`config.mk`:
```
export PLATFORM = asap7
export DESIGN_NAME = cdec_trace_dumper
export DESIGN_NICKNAME = d
export VERILOG_FILES = /design/src/rtl/cdec_trace_dumper.sv
export SDC_FILE = /design/constraint.sdc
export NUM_CORES = 1
export LEC_CHECK = 0
export ABC_AREA = 1
export BUFFER_PORTS_ARGS = -buffer_cell BUFx4_ASAP7_75t_R
export CORE_ASPECT_RATIO = 0.5
export CORE_MARGIN = 2
export CORE_UTILIZATION = 50
export CORNER = TC
export CTS_CLUSTER_DIAMETER = 30
export DETAILED_ROUTE_END_ITERATION = 12
export GPL_TIMING_DRIVEN = 0
export PLACE_DENSITY = 0.66
export SLEW_MARGIN = 20
export SYNTH_ARGS = -nofsm -noshare
export SYNTH_HDL_FRONTEND = slang
export SYNTH_SLANG_ARGS = --single-unit
```
`constraint.sdc`:
```
# times in ps, capacitances in fF
create_clock -name Clk -period 360 [get_ports Clk]
set_input_delay 36 -clock Clk [delete_from_list [all_inputs] [get_ports Clk]]
set_output_delay 36 -clock Clk [all_outputs]
set_load 1 [all_outputs]
```
`src/rtl/cdec_trace_dumper.sv`:
```
// Trace dumper for the CDEC core: records architectural state on each fetch and streams it as bytes.
// On halt it appends a marker byte and then a dump of RAM read through a spare read port.
module cdec_trace_dumper #(
    parameter int         FIFO_DEPTH = 4,
    parameter logic [7:0] MARKER     = 8'hA5,
    parameter int         DUMP_WORDS = 256
) (
    input  logic       Clk,
    input  logic       Reset,
    input  logic       iFetch,
    input  logic [7:0] iRegPC,
    input  logic [7:0] iRegA,
    input  logic [7:0] iRegB,
    input  logic [7:0] iRegC,
    input  logic [2:0] iFlags,
    output logic [7:0] oMemAddr,
    output logic       oMemRe,
    input  logic [7:0] iMemData,
    output logic [7:0] oTxData,
    output logic       oTxValid,
    input  logic       iTxReady,
    output logic       oHalt,
    output logic       oOverflow,
    output logic       oDone
);
    localparam int AW = (FIFO_DEPTH > 1) ? $clog2(FIFO_DEPTH) : 1;
    localparam logic [AW:0]   DEPTH_CNT = (AW+1)'(FIFO_DEPTH);
    localparam logic [AW:0]   CNT_ONE   = (AW+1)'(1);
    localparam logic [AW-1:0] PTR_ONE   = AW'(1);
    localparam logic [7:0]    LAST_ADDR = 8'(DUMP_WORDS - 1);

    localparam logic [2:0] ST_IDLE = 3'd0;
    localparam logic [2:0] ST_SEND = 3'd1;
    localparam logic [2:0] ST_MARK = 3'd2;
    localparam logic [2:0] ST_RD   = 3'd3;
    localparam logic [2:0] ST_XMIT = 3'd4;
    localparam logic [2:0] ST_DONE = 3'd5;

    logic [39:0]   fifo_mem [FIFO_DEPTH];
    logic [AW-1:0] wr_ptr_reg, rd_ptr_reg;
    logic [AW:0]   count_reg;
    logic [7:0]    pre_pc_reg;
    logic          halt_reg, ovf_reg;
    logic [2:0]    state_reg, state_next;
    logic [2:0]    idx_reg, idx_next;
    logic [7:0]    addr_reg, addr_next;
    logic [7:0]    tx_data_reg, tx_data_next;

    logic        fetch_live, pc_repeat, push_req, push_ok, pop, full, tx_xfer;
    logic [39:0] rec_in, head_rec;
    logic [7:0]  head_byte [8];

    assign fetch_live = iFetch & ~halt_reg;
    assign pc_repeat  = (iRegPC == pre_pc_reg);
    assign push_req   = fetch_live & ~pc_repeat;
    assign full       = (count_reg == DEPTH_CNT);
    assign tx_xfer    = oTxValid & iTxReady;
    assign pop        = (state_reg == ST_SEND) && (idx_reg == 3'd4) && tx_xfer;
    // A full FIFO still accepts a record when the head leaves on the same edge.
    assign push_ok    = push_req & (~full | pop);
    assign rec_in     = {iRegPC, iRegA, iRegB, iRegC, 5'b0, iFlags};
    assign head_rec   = fifo_mem[rd_ptr_reg];

    for (genvar gi = 0; gi < 8; gi++) begin : g_head_byte
        if (gi < 5) begin : g_field
            assign head_byte[gi] = head_rec[39 - 8*gi -: 8];
        end else begin : g_pad
            assign head_byte[gi] = 8'h00;
        end
    end

    always_ff @(posedge Clk) begin
        if (!Reset && push_ok) begin
            fifo_mem[wr_ptr_reg] <= rec_in;
        end
    end

    always_ff @(posedge Clk) begin
        if (Reset) begin
            wr_ptr_reg  <= '0;
            rd_ptr_reg  <= '0;
            count_reg   <= '0;
            pre_pc_reg  <= 8'hFF;
            halt_reg    <= 1'b0;
            ovf_reg     <= 1'b0;
            state_reg   <= ST_IDLE;
            idx_reg     <= 3'd0;
            addr_reg    <= 8'h00;
            tx_data_reg <= 8'h00;
        end else begin
            if (fetch_live && pc_repeat) begin
                halt_reg <= 1'b1;
            end
            if (push_req) begin
                pre_pc_reg <= iRegPC;
            end
            if (push_req && !push_ok) begin
                ovf_reg <= 1'b1;
            end
            if (push_ok) begin
                wr_ptr_reg <= wr_ptr_reg + PTR_ONE;
            end
            if (pop) begin
                rd_ptr_reg <= rd_ptr_reg + PTR_ONE;
            end
            case ({push_ok, pop})
                2'b10:   count_reg <= count_reg + CNT_ONE;
                2'b01:   count_reg <= count_reg - CNT_ONE;
                default: ;
            endcase
            state_reg   <= state_next;
            idx_reg     <= idx_next;
            addr_reg    <= addr_next;
            tx_data_reg <= tx_data_next;
        end
    end

    always_comb begin
        state_next   = state_reg;
        idx_next     = idx_reg;
        addr_next    = addr_reg;
        tx_data_next = tx_data_reg;
        case (state_reg)
            ST_IDLE: begin
                // Pending records always drain before the marker.
                if (count_reg != '0) begin
                    state_next = ST_SEND;
                    idx_next   = 3'd0;
                end else if (halt_reg) begin
                    state_next = ST_MARK;
                end
            end
            ST_SEND: begin
                if (tx_xfer) begin
                    if (idx_reg == 3'd4) begin
                        state_next = ST_IDLE;
                    end else begin
                        idx_next = idx_reg + 3'd1;
                    end
                end
            end
            ST_MARK: begin
                if (tx_xfer) begin
                    addr_next  = 8'h00;
                    state_next = ST_RD;
                end
            end
            ST_RD: begin
                tx_data_next = iMemData;
                state_next   = ST_XMIT;
            end
            ST_XMIT: begin
                if (tx_xfer) begin
                    if (addr_reg == LAST_ADDR) begin
                        state_next = ST_DONE;
                    end else begin
                        addr_next  = addr_reg + 8'd1;
                        state_next = ST_RD;
                    end
                end
            end
            ST_DONE: state_next = ST_DONE;
            default: state_next = ST_IDLE;
        endcase
    end

    always_comb begin
        oTxData = 8'h00;
        case (state_reg)
            ST_SEND: oTxData = head_byte[idx_reg];
            ST_MARK: oTxData = MARKER;
            ST_XMIT: oTxData = tx_data_reg;
            default: oTxData = 8'h00;
        endcase
    end

    assign oTxValid  = (state_reg == ST_SEND) || (state_reg == ST_MARK) || (state_reg == ST_XMIT);
    assign oMemRe    = (state_reg == ST_RD);
    assign oMemAddr  = addr_reg;
    assign oHalt     = halt_reg;
    assign oOverflow = ovf_reg;
    assign oDone     = (state_reg == ST_DONE);
endmodule

```
`asap7_excerpts/config.mk`:
```
# From asap7/config.mk (excerpt)
# A value set with ?= is a default, which the design's own settings replace.
export DONT_USE_CELLS          = *x1p*_ASAP7* *xp*_ASAP7*
export DONT_USE_CELLS          += SDF* ICG*
export PLACE_DENSITY ?= 0.60
export MIN_ROUTING_LAYER       ?= M2
export MIN_CLK_ROUTING_LAYER   ?= M4
export MAX_ROUTING_LAYER       ?= M7
```
`asap7_excerpts/tech.lef`:
```
# From asap7/lef/asap7_tech_1x_201209.lef (excerpt)
LAYER M2
  TYPE ROUTING ;
  DIRECTION HORIZONTAL ;
  WIDTH 0.018 ;
  PITCH 0.045 0.036 ;
END M2
LAYER M3
  TYPE ROUTING ;
  DIRECTION VERTICAL ;
  PITCH 0.036 ;
  WIDTH 0.018 ;
END M3
LAYER M4
  TYPE ROUTING ;
  DIRECTION HORIZONTAL ;
  PITCH 0.048 ;
  WIDTH 0.024 ;
END M4
LAYER M5
  TYPE ROUTING ;
  DIRECTION VERTICAL ;
  PITCH 0.048 ;
  WIDTH 0.024 ;
END M5
LAYER M6
  TYPE ROUTING ;
  DIRECTION HORIZONTAL ;
  PITCH 0.064 ;
  WIDTH 0.032 ;
END M6
LAYER M7
  TYPE ROUTING ;
  DIRECTION VERTICAL ;
  PITCH 0.064 ;
  WIDTH 0.032 ;
  TYPE ROUTING ;
  DIRECTION VERTICAL ;
END M7
# From asap7/lef/asap7sc7p5t_28_R_1x_220121a.lef (excerpt)
SITE asap7sc7p5t
  CLASS CORE ;
  SIZE 0.054 BY 0.270 ;
END asap7sc7p5t
```
`asap7_excerpts/setRC.tcl`:
```
# From asap7/setRC.tcl (excerpt)
# kohm/um and fF/um, for estimates until the routed wires are extracted.
set_layer_rc -layer M2 -resistance 4.62311E-02 -capacitance 1.84542E-01
set_layer_rc -layer M3 -resistance 3.63251E-02 -capacitance 1.53955E-01
set_layer_rc -layer M4 -resistance 2.03083E-02 -capacitance 1.89434E-01
set_layer_rc -layer M5 -resistance 1.93005E-02 -capacitance 1.71593E-01
set_layer_rc -layer M6 -resistance 1.18619E-02 -capacitance 1.76146E-01
set_layer_rc -layer M7 -resistance 1.25311E-02 -capacitance 1.47030E-01
set_wire_rc -signal -resistance 3.23151E-02 -capacitance 1.73323E-01
set_wire_rc -clock -resistance 5.13971E-02 -capacitance 1.44549E-01
```
`asap7_excerpts/cells.lib`:
```
/* An excerpt, not the whole library; the values are those that the flow read. It holds, for a
   selection of cell families, the type with the most total area after synthesis of run 1. Some
   cells of the worst setup path after layout of run 1 are included. Some of that path's arcs have
   their delay table, with only the index points near the path's slews and loads. Where several
   tables fit an arc's edges, the slowest sets its delay; tables that set no delay on this path are
   left out. Units and nominal conditions, the same in each file, are given once. Other cells,
   attributes and tables are omitted. */
/* asap7/lib/NLDM/asap7sc7p5t_AO_RVT_TT_nldm_211120.lib.gz */
library (asap7sc7p5t_AO_RVT_TT_nldm_211120) {
  delay_model : table_lookup;
  capacitive_load_unit (1,ff);
  leakage_power_unit : "1pW";
  time_unit : "1ps";
  voltage_unit : "1V";
  input_threshold_pct_fall : 50;
  input_threshold_pct_rise : 50;
  nom_temperature : 25;
  nom_voltage : 0.7;
  output_threshold_pct_fall : 50;
  output_threshold_pct_rise : 50;
  slew_lower_threshold_pct_fall : 10;
  slew_lower_threshold_pct_rise : 10;
  slew_upper_threshold_pct_fall : 90;
  slew_upper_threshold_pct_rise : 90;
  operating_conditions (PVT_0P7V_25C) {
    process : 1;
    temperature : 25;
    voltage : 0.7;
  }
  lu_table_template (delay_template_7x7_x1) {
    variable_1 : input_net_transition;
    variable_2 : total_output_net_capacitance;
  }
  cell (AO21x1_ASAP7_75t_R) {
    area : 0.08748;
    leakage_power () {
      value : 121.333;
    }
    pin (Y) {
      direction : output;
      function : "(A1 * A2) + (B)";
      timing () {
        related_pin : "B";
        timing_sense : positive_unate;
        timing_type : combinational;
        when : "(!A1 * A2)";
        cell_fall (delay_template_7x7_x1) {
          index_1 ("5, 10");
          index_2 ("0.72, 1.44");
          values ( \
            "20.81, 23.8612", \
            "22.0584, 25.1099" \
          );
        }
      }
    }
    pin (A1) {
      direction : input;
      capacitance : 0.556025;
    }
    pin (A2) {
      direction : input;
      capacitance : 0.57002;
    }
    pin (B) {
      direction : input;
      capacitance : 0.570737;
    }
  }
}
/* asap7/lib/NLDM/asap7sc7p5t_INVBUF_RVT_TT_nldm_220122.lib.gz */
library (asap7sc7p5t_INVBUF_RVT_TT_nldm_211120) {
  lu_table_template (delay_template_7x7_x1) {
    variable_1 : input_net_transition;
    variable_2 : total_output_net_capacitance;
  }
  cell (BUFx4f_ASAP7_75t_R) {
    area : 0.11664;
    pin (Y) {
      direction : output;
      function : "A";
      timing () {
        related_pin : "A";
        timing_sense : positive_unate;
        timing_type : combinational;
        cell_rise (delay_template_7x7_x1) {
          index_1 ("20, 40");
          index_2 ("2.88, 5.76");
          values ( \
            "21.4466, 24.7324", \
            "26.5543, 29.9432" \
          );
        }
      }
    }
    pin (A) {
      direction : input;
      capacitance : 1.00419;
    }
  }
}
/* asap7/lib/NLDM/asap7sc7p5t_OA_RVT_TT_nldm_211120.lib.gz */
library (asap7sc7p5t_OA_RVT_TT_nldm_211120) {
  lu_table_template (delay_template_7x7_x1) {
    variable_1 : input_net_transition;
    variable_2 : total_output_net_capacitance;
  }
  cell (OAI21x1_ASAP7_75t_R) {
    area : 0.11664;
    pin (Y) {
      direction : output;
      function : "(!A1 * !A2) + (!B)";
      timing () {
        related_pin : "A1";
        timing_sense : negative_unate;
        timing_type : combinational;
        cell_rise (delay_template_7x7_x1) {
          index_1 ("20, 40");
          index_2 ("1.44, 2.88, 5.76");
          values ( \
            "18.023, 23.7343, 34.8714", \
            "23.4895, 30.292, 41.7025" \
          );
        }
      }
    }
    pin (A1) {
      direction : input;
      capacitance : 1.1124;
    }
    pin (A2) {
      direction : input;
      capacitance : 0.952497;
    }
    pin (B) {
      direction : input;
      capacitance : 1.25069;
    }
  }
}
/* asap7/lib/NLDM/asap7sc7p5t_SEQ_RVT_TT_nldm_220123.lib */
library (asap7sc7p5t_SEQ_RVT_TT_nldm_220123) {
  cell (DFFHQNx1_ASAP7_75t_R) {
    area : 0.2916;
    leakage_power () {
      value : 229.737;
    }
    pin (QN) {
      direction : output;
      function : "IQN";
    }
    pin (CLK) {
      direction : input;
      capacitance : 0.474736;
    }
    pin (D) {
      direction : input;
      capacitance : 0.558822;
    }
    ff (IQN,IQNN) {
      clocked_on : "CLK";
      next_state : "!D";
    }
  }
}
/* asap7/lib/NLDM/asap7sc7p5t_SIMPLE_RVT_TT_nldm_211120.lib.gz */
library (asap7sc7p5t_SIMPLE_RVT_TT_nldm_211120) {
  lu_table_template (delay_template_7x7_x1) {
    variable_1 : input_net_transition;
    variable_2 : total_output_net_capacitance;
  }
  cell (NAND2x1_ASAP7_75t_R) {
    area : 0.08748;
    leakage_power () {
      value : 91.2355;
    }
    pin (Y) {
      direction : output;
      function : "(!A) + (!B)";
      timing () {
        related_pin : "B";
        timing_sense : negative_unate;
        timing_type : combinational;
        cell_rise (delay_template_7x7_x1) {
          index_1 ("10, 20, 40");
          index_2 ("2.88, 5.76, 11.52");
          values ( \
            "19.0423, 30.5922, 53.3917", \
            "22.6515, 34.1504, 57.0868", \
            "29.8862, 41.8162, 64.6018" \
          );
        }
      }
    }
    pin (A) {
      direction : input;
      capacitance : 0.990183;
    }
    pin (B) {
      direction : input;
      capacitance : 0.990331;
    }
  }
}
```
* Yosys cells after proc, flatten, opt, wreduce, memory -nomap -nowiden *
Memories as Yosys holds them, arrays and structs flattened. A register that Yosys moved wholly into a read port is not among the register bits.
Index checks and enable logic that the tools add are counted.

word-level totals
  register bits after elaboration = 39
  bits in writable memories = 140
  input bits = 47
  output and inout port bits = 21
  word-level logic and storage cells = 88
  memories = 1

cells by class
  add/subtract/negate cells = 6
  magnitude comparators = 1
  equal/unequal tests = 19
  mux-type cells = 25
  bitwise gates (word level) = 9
  reductions and logical operators = 17

memories
  name      depth  width  read ports  clocked after memory_dff  wr ports  line  text
  fifo_mem  4      35     1           1                         1         39    logic [39:0] fifo_mem [FIFO_DEPTH];

operators by type and width
  operator             number
  $mux 8               5
  $mux 3               10
  $bmux 8 s3           1
  $pmux 8 s3           1
  $pmux 3 s6           1
  $pmux 8 s2           1
  $eq 3x3->1 const B   4
  $ne 2x2->1 const B   6
  $pmux 3 s2           2
  $add 8x1->8 const B  1
  $eq 8x8->1           1
  $eq 8x8->1 const B   1
  $reduce_and 4->1     2
  $add 3x1->3 const B  2
  $eq 3x2->1 const B   2
  $reduce_bool 2->1    3
  $logic_and 1x1->1    5
  $reduce_and 5->1     1
  $add 2x1->2 const B  2
  $and 1x1->1          4
  $ge 4x4->1 const B   1
  $mux 2               2
  $not 3->4            1
  $eq 3x1->1 const B   1
  other kinds (12)     17

* Depth between registers and ports, before layout *
Gate-level depths: netlist of run 1.

  word-level depth = 10
  mapped depth = 11
  depth with buffers taken out = 9

* Least setup slack after synthesis of run 1 *
Ideal clock, no wire load.

  path kind = register -> register
  start point = register state_reg[0]
  end point = memory fifo_mem[2][0] (netlist bit)
  library setup time = 20.5 ps
  arrival time = 297.1 ps
  data required time = 339.5 ps
  path slack = 42.4 ps
  stages on the path, launching flop included = 12
  buffers on the path = 2
  period minus slack after synthesis = 317.6 ps
  cells stage by stage = DFFHQNx1 INVx3 AND3x4 NAND2x2 OAI21x1 INVx2 NOR2x2 NAND2x2 BUFx12f BUFx12f OR3x1 NAND2x1

between the ends
  cells in the longest elaborated chain, start to end = 10
  elaborated cells on any way between the ends = 13
  classes of those cells = eq/ne: 3; mux: 2; bitwise: 3; reduce/logical: 5

ends and longest elaborated chain
  item                                             line     text
  start, declared                                  44       logic [2:0] state_reg, state_next;
  start signal, assigned                           111      state_reg <= state_next;
  $eq 3x1->1 / $eq 3x2->1 (equally long branches)  58, 177
  $logic_or 1x1->1 (2 in series)                   177      assign oTxValid = (state_reg == ST_SEND) || (state_reg == ST_MARK) || (state_reg == ST_XMIT);
  $and 1x1->1                                      57       assign tx_xfer = oTxValid & iTxReady;
  $logic_and 1x1->1 (*)                            58       assign pop = (state_reg == ST_SEND) && (idx_reg == 3'd4) && tx_xfer;
  $or 1x1->1 (*)                                   60       assign push_ok = push_req & (~full | pop);
  $and 1x1->1 (*)                                  60
  $logic_and 1x1->1 (*)                            73       if (!Reset && push_ok) begin
  $mux 1 (*)                                       73
  $mux 1 (implied by the code) (*)                 74       fifo_mem[wr_ptr_reg] <= rec_in;
  end, declared                                    39

Every way passes the cells marked *; elsewhere a longest branch is shown, timed or not.

* Cells and area after synthesis of run 1, for the excerpt's cell types *
cells by type
  library cell                   number  area of all instances (µm²)
  DFFHQNx1                       181     52.780
  AO21x1                         229     20.033
  NAND2x1                        218     19.071
  OAI21x1                        60      6.998
  types not in the excerpt (26)  468     42.369
  total                          1156    141.251

* Worst setup path after layout of run 1, arc by arc *
Loads are pin plus wire capacitance. Wire resistance can move a delay away from a plain table lookup.

launch
  path kind = register -> output
  launch clock arrival = 78.5 ps

arc by arc
  library cell  timing arc  edge in and out  input wire delay (ps)  input slew (ps)  fanout  load (fF)  cell delay (ps)
  DFFHQNx1      CLK->QN     rise->rise       0.0                    12.8             1       2.72       61.2
  BUFx6f        A->Y        rise->rise       0.5                    36.3             6       7.51       27.1
  INVx6         A->Y        rise->fall       1.1                    16.9             8       9.41       12.2
  BUFx12f       A->Y        fall->fall       0.9                    16.2             5       5.47       19.7
  AO21x1        A1->Y       fall->fall       1.7                    10.2             1       0.72       21.2
  AO21x1        B->Y        fall->fall       0.1                    9.8              1       1.01       23.2
  AO21x1        A2->Y       fall->fall       0.1                    12.7             1       1.94       25.8
  NAND2x1       B->Y        fall->rise       0.4                    19.1             1       3.48       24.4
  AOI211x1      C->Y        rise->fall       0.8                    38.1             1       1.33       19.0
  OAI21x1       A1->Y       fall->rise       0.2                    34.8             1       1.60       22.7
  BUFx4f        A->Y        rise->rise       0.2                    28.9             1       1.35       21.9

end of the path
  arrival time = 363.1 ps
  data required time = 324.0 ps
  path slack = -39.1 ps

==> results.md, run 1 <==
- Status: complete, but fails checks
- Failing checks: setup timing
- FFs w/ async S/R, synth: 0%
- Total power: 0.00248 W
- CTS tree: built
- Synthesis-stage register bit count: about 180
- Total I/O pin count: 68
- Finished Cell Area: 167 sq um
- Pins over their slew limit: 0
- Pwr Density: 14,900 mW/mm^2
- Vias: 11,000
- Util after Layout: roughly three fifths
- Via density: between 7 and 8
- Post-synthesis compound-gate area fraction: 25.9%
- # setup viols final: 63
- Clock skew: 7.15 ps
- Fin Setup TNS: -1329 ps
- Initial Utilization: approximately half
- RSZ-0062 raised after global routing: yes
- CTS Buf Count: 17
- Critical path required time: ~320 ps
- Die ar.: between 400 and 500 sq um
- Most frequent cell after synthesis: AO21x1
- Post-synthesis adder-cell area fraction: 0%
- Worst min path class: in2reg
- Cell area after synthesis: roughly 140 sq um
- Setup ws final: -39.1 ps
- CTS H-Tree Depth: 4
- Worst slew margin: 70.2%
- Synth top area share: 37.4%
- M2 wire length: 1430 um
- Per-cell routed wire length: 2.64 um
- # port buffers: 66
- Slew @ Worst Pin: roughly 95 ps
- M4 WL post-DR: between 400 and 500 um
- Die Y-Extent: around 16 um
- Top cells by count, synth: AO21x1 (229), NAND2x1 (218), DFFHQNx1 (181), OR3x1 (110), INVx1 (79)
- Average size of a mapped cell: about 0.12 sq um
- CORE AREA: ~280 sq um
- First-pass iteration count of the detailed router: 6
- VDD IR-drop max: 6.62 mV
- Register name with the most flops: fifo_mem
- DP HPWL: ~2600 um
- Synth warn: 1
- Routed wire length: 3710 um
- Min Clock Period, post-route: between 300 and 400 ps
- First DRT Iteration DRCs: 263
- Fin crit share: 111%
- CP Class: reg2out
- Root Buffer: BUFx8
- Main flop type after synthesis: DFFHQNx1
- Mapped Nets: 1,203
- Uppermost routed layer: M5
- DR WL M3: 1700 um
- Final hold vios: 0
- Hold Worst Slack: between 4 and 5 ps
- Synth area leader: DFFHQNx1
- Final nets: 1,352
- Layout cell share with drive strength beyond 1: around a quarter
- Seq/Total Area, Yosys: 37.4%
- Largest net degree at the start of global routing: 17
- Placed inst area: around 150 sq um
- Gpl congestion: approximately 0.59
- Synth-to-layout area growth: 18.2%
- Setup crit end kind: output port
- Max Cap Violations: 0
- DRC viols: 0
- Ant. Diodes: 0
- Crit path launch type: flip-flop
- Crit-path max FO: 8
- Fmax: 2.51 GHz
- Cell row count: 43
- Number of flip-flops under the largest register name: between 100 and 150
- Chip width: around 28 um
- Clock transition at path regs: around 14 ps
- WP data arrival: ~360 ps
- DRT antenna net count: 0
- Vias in the first global route: 9,695
- Simple-gate share of the synthesized area: between 20% and 30%
- Post-Syn Instances: 1,156
- TritonCTS sink count: roughly 180
- Synth top area cells: DFFHQNx1 (37%), AO21x1 (14%), NAND2x1 (14%), OR3x1 (6.8%), OAI21x1 (5.0%)
- Largest family of logic cells by synthesized area: simple AND/OR/NAND/NOR gates
- Worst-skew pair later-pin latency: slightly below 80 ps
- Gr ovfl total: 0
- Gr usage total: ~9.8%
- XOR/XNOR Fraction of Synth Area: 2.04%
- Distinct cells, synth: 30
- Pleak: approximately 160 nW
- First-pass GRT wire length: around 5300 um
- Clock buffer depth: 2
-- power breakdown --
part / total (W) / internal [W] / switching, W / leakage (nW)
combinational: 0.000816 / 0.000403 / 0.000413 / 105
clock: 0.000668 / 0.000420 / 0.000248 / 11.4
sequential: 0.00100 / 0.000885 / 0.000116 / 41.2
total: 0.00248 / 0.00171 / 0.000777 / 157
-- per-stage QoR --
stage | setup WS [ps] | std cells
final | -39.1 | 1403
after CTS | -38.4 | 1381
after floorplan | 42.4 | 1156
after detailed placement | -37.7 | 1308
after global placement | -36.7 | 1308
after global routing | -52.6 | 1403
-- worst paths after layout --
kind | start | endpoint | slack (ps) | cells past startpoint
worst max-delay path | flip-flop | oTxData[2] | -39 | 10
worst min register to register | pre_pc_reg[6] | pre_pc_reg[6] | 54 | 1
worst max register to register | state_reg[2] | fifo_mem[2][31] | -22 | 12
worst min-delay path | iRegPC[1] | fifo_mem[1][28] | 4 | 3
-- cells in the final DEF (no fill, tap or decap), drive strengths merged --
cell,count
XOR2,12
NOR2,40
OA21,18
XNOR2,6
AND2,23
OR4,5
INV,87
OR5,1
AO32,20
NOR3,1
AO21,229
OAI21,60
BUF,239
OA211,4
AND3,16
DFFHQN,181
NAND3,4
NAND2,222
AOI21,32
AOI211,6
OA22,1
OR3,110
-- critical path: stages (launching register included) --
cell and delay, ps:
DFFHQNx1 61, BUFx6f 27, INVx6 12, BUFx12f 20, AO21x1 21, AO21x1 23, AO21x1 26, NAND2x1 24
AOI211x1 19, OAI21x1 23, BUFx4f 22
-- cells by family (layout without fill, tap and decap cells) --
kind of cell    after synthesis  count (layout)
flops                       181             181
xor+xnor                     18              18
compound gates              370             370
buf+inv                     165             326
simple gates                422             422
-- per-layer routing --
metal / vias to the layer above / track usage, %
M1: 4176 / -
M2: 5950 / 23.4
M3: 785 / 18.6
M4: 83 / 3.28
M5: 0 / 2.32
M6: 0 / 0
M7: - / 0
-- cell type report --
| cell class | instances | area [sq um] |
|---|---|---|
| plain buffers | 80 | 9.45 |
| clock buffers | 27 | 7.16 |
| inverters | 83 | 3.92 |
| flip-flops and latches | 181 | 52.8 |
| repair buffers | 132 | 13.4 |
| clock inverters | 4 | 0.321 |
| well taps | 86 | 2.51 |
| fillers | 1519 | 108 |
| multi-input cells | 810 | 77.4 |
-- what timing repair did --
item                                    in CTS  in global routing
hold buffers                                34                  0
hold endpoints to repair                    35                  0
endpoints found under the setup margin       8                120
cloned                                       2                 11
setup buffers                                6                 13
resized for setup                           64                 72
pin swaps                                   17                 11
No activity file was read; power rests on OpenSTA's default activity.
==> run 2: changes to the inputs <==
--- a/config.mk
+++ b/config.mk
@@ -7,14 +7,15 @@
 export LEC_CHECK = 0
 export ABC_AREA = 1
 export BUFFER_PORTS_ARGS = -buffer_cell BUFx4_ASAP7_75t_R
+export CAP_MARGIN = 20
 export CORE_ASPECT_RATIO = 0.5
-export CORE_MARGIN = 2
 export CORE_UTILIZATION = 50
 export CORNER = TC
 export CTS_CLUSTER_DIAMETER = 30
 export DETAILED_ROUTE_END_ITERATION = 12
 export GPL_TIMING_DRIVEN = 0
 export PLACE_DENSITY = 0.66
+export SKIP_LAST_GASP = 1
 export SLEW_MARGIN = 20
 export SYNTH_ARGS = -nofsm -noshare
 export SYNTH_HDL_FRONTEND = slang
==> run 2 against run 1 <==
Effect of this change:
- via count grew 0.18%
- combinational power shrank 0.7%
- die area shrank 19%
- global-route usage grew 2.2 points
- flip-flop and latch count is the same
- critical endpoint is now oTxData[4]
- the flow still finishes with violations (setup timing)
==> results.md, run 2 (synthesized netlist as in run 1, its figures left out) <==
- Clock skew: 9.66 ps (was 7.15 ps)
- CP Class: reg2out (unchanged)
- # port buffers: 66 (unchanged)
- Slew @ Worst Pin: 98.4 ps (was 95.4 ps)
- Number of flip-flops under the largest register name: 140 (unchanged)
- Total I/O pin count: 68 (unchanged)
- Min Clock Period, post-route: 403 ps (was 399 ps)
- Critical path required time: 324 ps (about the same)
- Pleak: 160 nW (was 157 nW)
- Via density: 7.83 (was 7.84)
- Largest net degree at the start of global routing: 17 (unchanged)
- Chip width: 25.8 um (was 27.8 um)
- Final hold vios: 0 (unchanged)
- Layout cell share with drive strength beyond 1: 24.8% (about the same)
- Cell row count: 43 (unchanged)
- Pins over their slew limit: 0 (unchanged)
- RSZ-0062 raised after global routing: yes (unchanged)
- Ant. Diodes: 0 (unchanged)
- Most frequent cells in the layout: AO21x1 (229), NAND2x1 (218), DFFHQNx1 (179), OR3x1 (110), INVx1 (76) (was AO21x1 (229), NAND2x1 (218), DFFHQNx1 (178), OR3x1 (110), INVx1 (75))
- Initial Utilization: 51.3% (unchanged)
- # fillers: 1,489 (was 1,519)
- CORE AREA: 275 sq um (unchanged)
- Max Cap Violations: 0 (unchanged)
- WP data arrival: 367 ps (was 363 ps)
- Worst reg2reg path startpoint: idx_reg[0] (was state_reg[2])
- Setup WS pre-CTS: -35.9 ps (was -37.7 ps)
- Routed wire length: 3620 um (was 3710 um)
- Per-cell routed wire length: 2.57 um (was 2.64 um)
- DRC viols: 0 (unchanged)
- Crit-path max FO: 9 (was 8)
- Pwr Density: 15,200 mW/mm^2 (was 14,900 mW/mm^2)
- Setup ws final: -42.6 ps (was -39.1 ps)
- Worst-skew pair later-pin latency: 82 ps (was 79 ps)
- TritonCTS sink count: 181 (unchanged)
- Gr usage total: 12.0% (was 9.79%)
- Register name with the most flops: fifo_mem (unchanged)
- Failing checks: setup timing (unchanged)
- Fmax: 2.48 GHz (was 2.51 GHz)
- Die ar.: 358 sq um (was 441 sq um)
- Most common cell after layout, fill and taps aside: AO21x1 (unchanged)
- DP HPWL: 2490 um (was 2580 um)
- Setup crit end kind: output port (unchanged)
- Worst min path class: in2reg (unchanged)
- CTS Buf Count: 17 (unchanged)
- Gr ovfl total: 0 (unchanged)
- Die Y-Extent: 13.9 um (was 15.9 um)
- Vias in the first global route: 9,688 (was 9,695)
- Gpl congestion: 0.594 (was 0.592)
- First-pass iteration count of the detailed router: 5 (was 6)
- DRT antenna net count: 0 (unchanged)
- Hold_sp: iRegPC[4] (was iRegPC[1])
- CTS H-Tree Depth: 4 (unchanged)
- Clock buffer depth: 2 (unchanged)
- Crit path launch type: flip-flop (unchanged)
- Status: complete, but fails checks (unchanged)
- Vias: 11,000 (about the same)
- Final nets: 1,355 (was 1,352)
- CTS tree: built (unchanged)
- VDD IR-drop max: 5.76 mV (was 6.62 mV)
- # setup viols final: 37 (was 63)
- Hold Worst Slack: 1.64 ps (was 4.24 ps)
- First-pass GRT wire length: 5320 um (was 5350 um)
- First DRT Iteration DRCs: 231 (was 263)
- Root Buffer: BUFx8 (unchanged)
- Clock transition at path regs: 15 ps (was 14 ps)
- Worst slew margin: 69.2% (was 70.2%)
- Synth-to-layout area growth: 19.2% (was 18.2%)
- Fin crit share: 112% (was 111%)
[run 2: changes by cell type in the layout (fill, tap and decap cells not counted), moves of 2 or more]
| cell | before | now |
|---|---|---|
| INVx3 | 5 | 3 |
| BUFx24 | 2 | 5 |
| BUFx4f | 13 | 21 |
| BUFx3 | 28 | 25 |
[run 2: final timing paths]
kind	to	slack (ps)	cells after the start
worst max-delay path	oTxData[4]	-43	10
worst min register to register	pre_pc_reg[6]	54	1
worst max register to register	fifo_mem[2][26]	-5	13
worst min-delay path	fifo_mem[1][31]	2	3
[run 2: critical path: stages, from the launching register on]
cell,delay (ps)
DFFHQNx1,61
BUFx6f,27
INVx8,11
BUFx12f,20
AO21x1,23
AO21x1,22
AO21x1,25
NAND2x1,22
AOI211x1,21
OAI21x1,25
BUFx4f,22
[run 2: stage by stage]
| step | power, W | area, sq um | utilization, % | std cells | setup TNS [ps] |
|---|---|---|---|---|---|
| 4_1_cts | 0.00253 | 164 | 59.4 | 1381 | -275 |
| 5_1_grt | 0.00261 | 168 | 61.2 | 1407 | -930 |
| 3_5_place_dp | 0.00179 | 150 | 54.7 | 1308 | -242 |
| 6_report | 0.00255 | 168 | 61.2 | 1407 | -363 |
| 2_1_floorplan | 0.00165 | 141 | - | 1156 | 0 |
| 3_3_place_gp | 0.00178 | 150 | 54.7 | 1308 | -269 |
[run 2: power by group]
group / internal (W) / switching, W
clock: 0.000493 / 0.000250
sequential: 0.000884 / 0.000114
combinational: 0.000396 / 0.000414
total: 0.00177 / 0.000778
[run 2: cell type report]
class	instances	area, sq um	share of cell area, %
flip-flops and latches	181	52.8	31.4
clock buffers	31	8.41	5.00
inverters	83	3.94	2.34
repair buffers	134	13.4	7.97
clock inverters	1	0.0729	0.0433
multi-input cells	810	77.4	46.0
well taps	86	2.51	1.49
plain buffers	81	9.80	5.82
[run 2: metal layers]
metal | share of wire (%) | track usage [%] | vias to the layer above | routed length, um
M1 | - | - | 4183 | -
M3 | 45 | 22.2 | 721 | 1630
M2 | 40 | 30.1 | 6016 | 1450
M4 | 13 | 3.05 | 92 | 452
M7 | 0 | 0 | - | 0
M6 | 0.30 | 1.03 | 0 | 11
M5 | 2.0 | 2.67 | 2 | 72
[run 2: what timing repair did]
action | CTS | global route
pin swaps | 20 | 37
setup buffers | 8 | 17
gates resized for setup | 62 | 75
cloned | 1 | 9
endpoints found under the hold margin | 33 | 1
endpoints found under the setup margin | 8 | 130
hold buffers | 32 | 1
==> run 3: changes to the inputs <==
--- a/config.mk
+++ b/config.mk
@@ -5,7 +5,6 @@
 export SDC_FILE = /design/constraint.sdc
 export NUM_CORES = 1
 export LEC_CHECK = 0
-export ABC_AREA = 1
 export BUFFER_PORTS_ARGS = -buffer_cell BUFx4_ASAP7_75t_R
 export CAP_MARGIN = 20
 export CORE_ASPECT_RATIO = 0.5
==> run 3 against run 2 <==
Effect of this change:
- the flow still finishes with violations (setup timing)
- sequential power fell by 5.0%
- flip-flop and latch count is the same
- via count down 15%
- power fell by 10%
- routed wire length shrank 14%
- utilization decreased by 0.56 points
- cell area decreased by 9.8%
==> results.md, run 3 <==
- Register name with the most flops: fifo_mem (unchanged)
- # fillers: 1,342 (was 1,489)
- Final nets: 1,171 (was 1,355)
- Worst-skew pair later-pin latency: 80 ps (was 82 ps)
- Layout cell share with drive strength beyond 1: 41.5% (was 24.8%)
- Seq/Total Area, Yosys: 41.1% (was 37.4%)
- FFs w/ async S/R, synth: 0% (unchanged)
- Max Cap Violations: 0 (unchanged)
- VDD IR-drop max: 6.44 mV (was 5.76 mV)
- DRC viols: 0 (unchanged)
- Ant. Diodes: 0 (unchanged)
- Worst slew margin: 76.8% (was 69.2%)
- Pins over their slew limit: 0 (unchanged)
- Per-cell routed wire length: 2.55 um (was 2.57 um)
- Gpl congestion: 0.619 (was 0.594)
- Gr usage total: 11.6% (was 12.0%)
- Crit path to: oTxData[2] (was oTxData[4])
- WP data arrival: 366 ps (was 367 ps)
- M4 WL post-DR: 370 um (was 452 um)
- Pleak: 155 nW (was 160 nW)
- Crit-path max FO: 10 (was 9)
- CTS tree: built (unchanged)
- CP max stage cell: DFFHQNx1 (unchanged)
- Synth top area cells: DFFHQNx1 (41%), NAND2x1 (12%), OA211x2 (7.1%), OA21x2 (6.5%), NOR2x1 (5.2%) (was DFFHQNx1 (37%), AO21x1 (14%), NAND2x1 (14%), OR3x1 (6.8%), OAI21x1 (5.0%))
- Distinct cells, synth: 33 (was 30)
- CP Class: reg2out (unchanged)
- Reg2reg setup slack: 17 ps (was -5 ps)
- Cell area after synthesis: 129 sq um (was 141 sq um)
- Clock transition at path regs: 14 ps (was 15 ps)
- Synth area leader: DFFHQNx1 (unchanged)
- Min Clock Period, post-route: 402 ps (was 403 ps)
- Top cells by count, synth: DFFHQNx1 (181), NAND2x1 (177), INVx1 (104), OA21x2 (82), OA211x2 (78) (was AO21x1 (229), NAND2x1 (218), DFFHQNx1 (181), OR3x1 (110), INVx1 (79))
- Slew @ Worst Pin: 74.3 ps (was 98.4 ps)
- Util after Layout: 60.6% (was 61.2%)
- Most frequent cell after synthesis: DFFHQNx1 (was AO21x1)
- Crit-path max cell delay: 53 ps (was 61 ps)
- DRT antenna net count: 0 (unchanged)
- CTS H-Tree Depth: 4 (unchanged)
- Via density: 7.66 (was 7.83)
- First-pass iteration count of the detailed router: 4 (was 5)
- # setup viols final: 8 (was 37)
- M2 wire length: 1320 um (was 1450 um)
- CP cell instances: BUFx6f -> BUFx12f -> BUFx12f -> OA211x2 -> OA33x2 -> AND3x1 -> OR4x1 -> BUFx4f (was BUFx6f -> INVx8 -> BUFx12f -> AO21x1 -> AO21x1 -> AO21x1 -> NAND2x1 -> AOI211x1 -> OAI21x1 -> BUFx4f)
- DR WL M3: 1330 um (was 1630 um)
- Most common cell after layout, fill and taps aside: DFFHQNx1 (was AO21x1)
- Fin crit share: 112% (about the same)
- # port buffers: 65 (was 66)
- Root Buffer: BUFx8 (unchanged)
- Worst min path class: in2reg (unchanged)
- Synth top area share: 41.1% (was 37.4%)
- Die ar.: 329 sq um (was 358 sq um)
- Hold Worst Slack: 4.97 ps (was 1.64 ps)
- Delay-heaviest family, CP: buffers and inverters (was compound AO/OA/AOI/OAI gates)
- Crit path launch type: flip-flop (unchanged)
- Routed wire length: 3110 um (was 3620 um)
- Stages on worst setup path: 8 (was 10)
- First-pass GRT wire length: 4710 um (was 5320 um)
- Top cell by count, worst path: BUFx12f (was AO21x1)
- Main flop type after synthesis: DFFHQNx1 (unchanged)
- Post-Syn Instances: 992 (was 1,156)
- Setup ws final: -42.3 ps (was -42.6 ps)
- Failing checks: setup timing (unchanged)
- Total I/O pin count: 68 (unchanged)
- Initial Utilization: 51.3% (about the same)
- Critical path required time: 324 ps (about the same)
- Synthesis-stage register bit count: 181 (unchanged)
- Synth-to-layout area growth: 18.1% (was 19.2%)
- TritonCTS sink count: 181 (unchanged)
- Final hold vios: 0 (unchanged)
- Finished Cell Area: 152 sq um (was 168 sq um)
- Largest net degree at the start of global routing: 17 (unchanged)
- Pwr Density: 15,100 mW/mm^2 (was 15,200 mW/mm^2)
- Vias: 9,336 (was 11,000)
- CORE AREA: 250 sq um (was 275 sq um)
- Clock buffer depth: 2 (unchanged)
- DP HPWL: 2260 um (was 2490 um)
- Setup crit end kind: output port (unchanged)
- RSZ-0062 raised after global routing: yes (unchanged)
- Average size of a mapped cell: 0.130 sq um (was 0.122 sq um)
- Gr ovfl total: 0 (unchanged)
- Worst reg2reg path startpoint: idx_reg[1] (was idx_reg[0])
- Mapped Nets: 1,039 (was 1,203)
- Worst Reg2Reg Path Length in Cells: 9 (was 13)
- Synth warn: 1 (unchanged)
- Cell row count: 41 (was 43)
- CTS Buf Count: 17 (unchanged)
- Status: complete, but fails checks (unchanged)
- Die Y-Extent: 13.3 um (was 13.9 um)
- Fmax: 2.49 GHz (was 2.48 GHz)
- Most frequent cells in the layout: DFFHQNx1 (180), NAND2x1 (177), INVx1 (101), OA21x2 (82), OA211x2 (78) (was AO21x1 (229), NAND2x1 (218), DFFHQNx1 (179), OR3x1 (110), INVx1 (76))
- Clock skew: 6.46 ps (was 9.66 ps)
- Vias in the first global route: 8,497 (was 9,688)
- Worst R2R End: fifo_mem[2][33] (was fifo_mem[2][26])
- Worst path bufs/invs: 4 (unchanged)
- Chip width: 24.7 um (was 25.8 um)
- First DRT Iteration DRCs: 249 (was 231)
- Placed inst area: 138 sq um (was 150 sq um)
- Number of flip-flops under the largest register name: 140 (unchanged)
==> run 3: timing repair <==
item	in CTS	in global routing
endpoints found under the hold margin	150	0
resized for setup	75	3
endpoints found under the setup margin	9	9
gates cloned	2	0
pin swaps	16	4
setup buffers	6	0
hold buffers	40	0
==> run 3: area by class of cell <==
| cell class | instances | area, sq um | share of cell area (%) |
|---|---|---|---|
| clock buffers | 26 | 7.58 | 4.99 |
| plain buffers | 71 | 10.1 | 6.63 |
| well taps | 82 | 2.39 | 1.57 |
| flip-flops and latches | 181 | 52.8 | 34.8 |
| repair buffers | 113 | 10.5 | 6.93 |
| clock inverters | 6 | 0.510 | 0.336 |
| inverters | 104 | 4.61 | 3.03 |
| multi-input cells | 636 | 63.4 | 41.7 |
==> run 3: cells by family (layout without fill, tap and decap cells) <==
kind of cell           after synthesis  count (layout)  synth area share, %
buffers and inverters              175             320                 9.64
AO/OA/AOI/OAI                      289             289                 24.3
XOR/XNOR                            13              13                 1.62
AND/OR/NAND/NOR                    334             334                 23.4
flip-flops                         181             181                 41.1
==> run 3: how the worst min path moves through the flow <==
stage,start,to,slack (ps),cells past startpoint
6_report,iRegB[1],fifo_mem[1][12],5,3
3_5_place_dp,fifo_mem[2][20],fifo_mem[2][20],65,2
5_1_grt,iRegA[0],fifo_mem[1][19],1,3
4_1_cts,iRegA[0],fifo_mem[1][19],0.7,3
2_1_floorplan,iRegPC[0],pre_pc_reg[0],41,2
3_3_place_gp,fifo_mem[3][17],fifo_mem[3][17],65,2
==> run 3: metrics by stage <==
stage | cells | total power, W | setup slack, ps | TNS, ps
after detailed placement | 1139 | 0.00158 | -21.1 | -83.5
after global routing | 1219 | 0.00235 | -52.2 | -389
after CTS | 1219 | 0.00229 | -43.2 | -305
after global placement | 1139 | 0.00158 | -18.8 | -70.5
after floorplan | 992 | 0.00147 | 46.3 | 0
final | 1219 | 0.00229 | -42.3 | -313
==> run 3: tightest hold or removal path, stage by stage <==
cell,delay (ps)
BUFx2,15
BUFx4,26
AO21x1,21
==> run 3: layer usage <==
metal  vias up  GRT usage [%]
M1        3589              -
M2        5090           29.0
M3         573           20.8
M4          82           4.56
M5           2           2.96
M6           0              0
M7           -              0
==> run 3: where the power goes <==
| part | switching [W] | internal, W | total [W] |
|---|---|---|---|
| logic | 0.000257 | 0.000374 | 0.000631 |
| clock network | 0.000257 | 0.000454 | 0.000711 |
| registers | 0.000105 | 0.000843 | 0.000948 |
| total | 0.000619 | 0.00167 | 0.00229 |
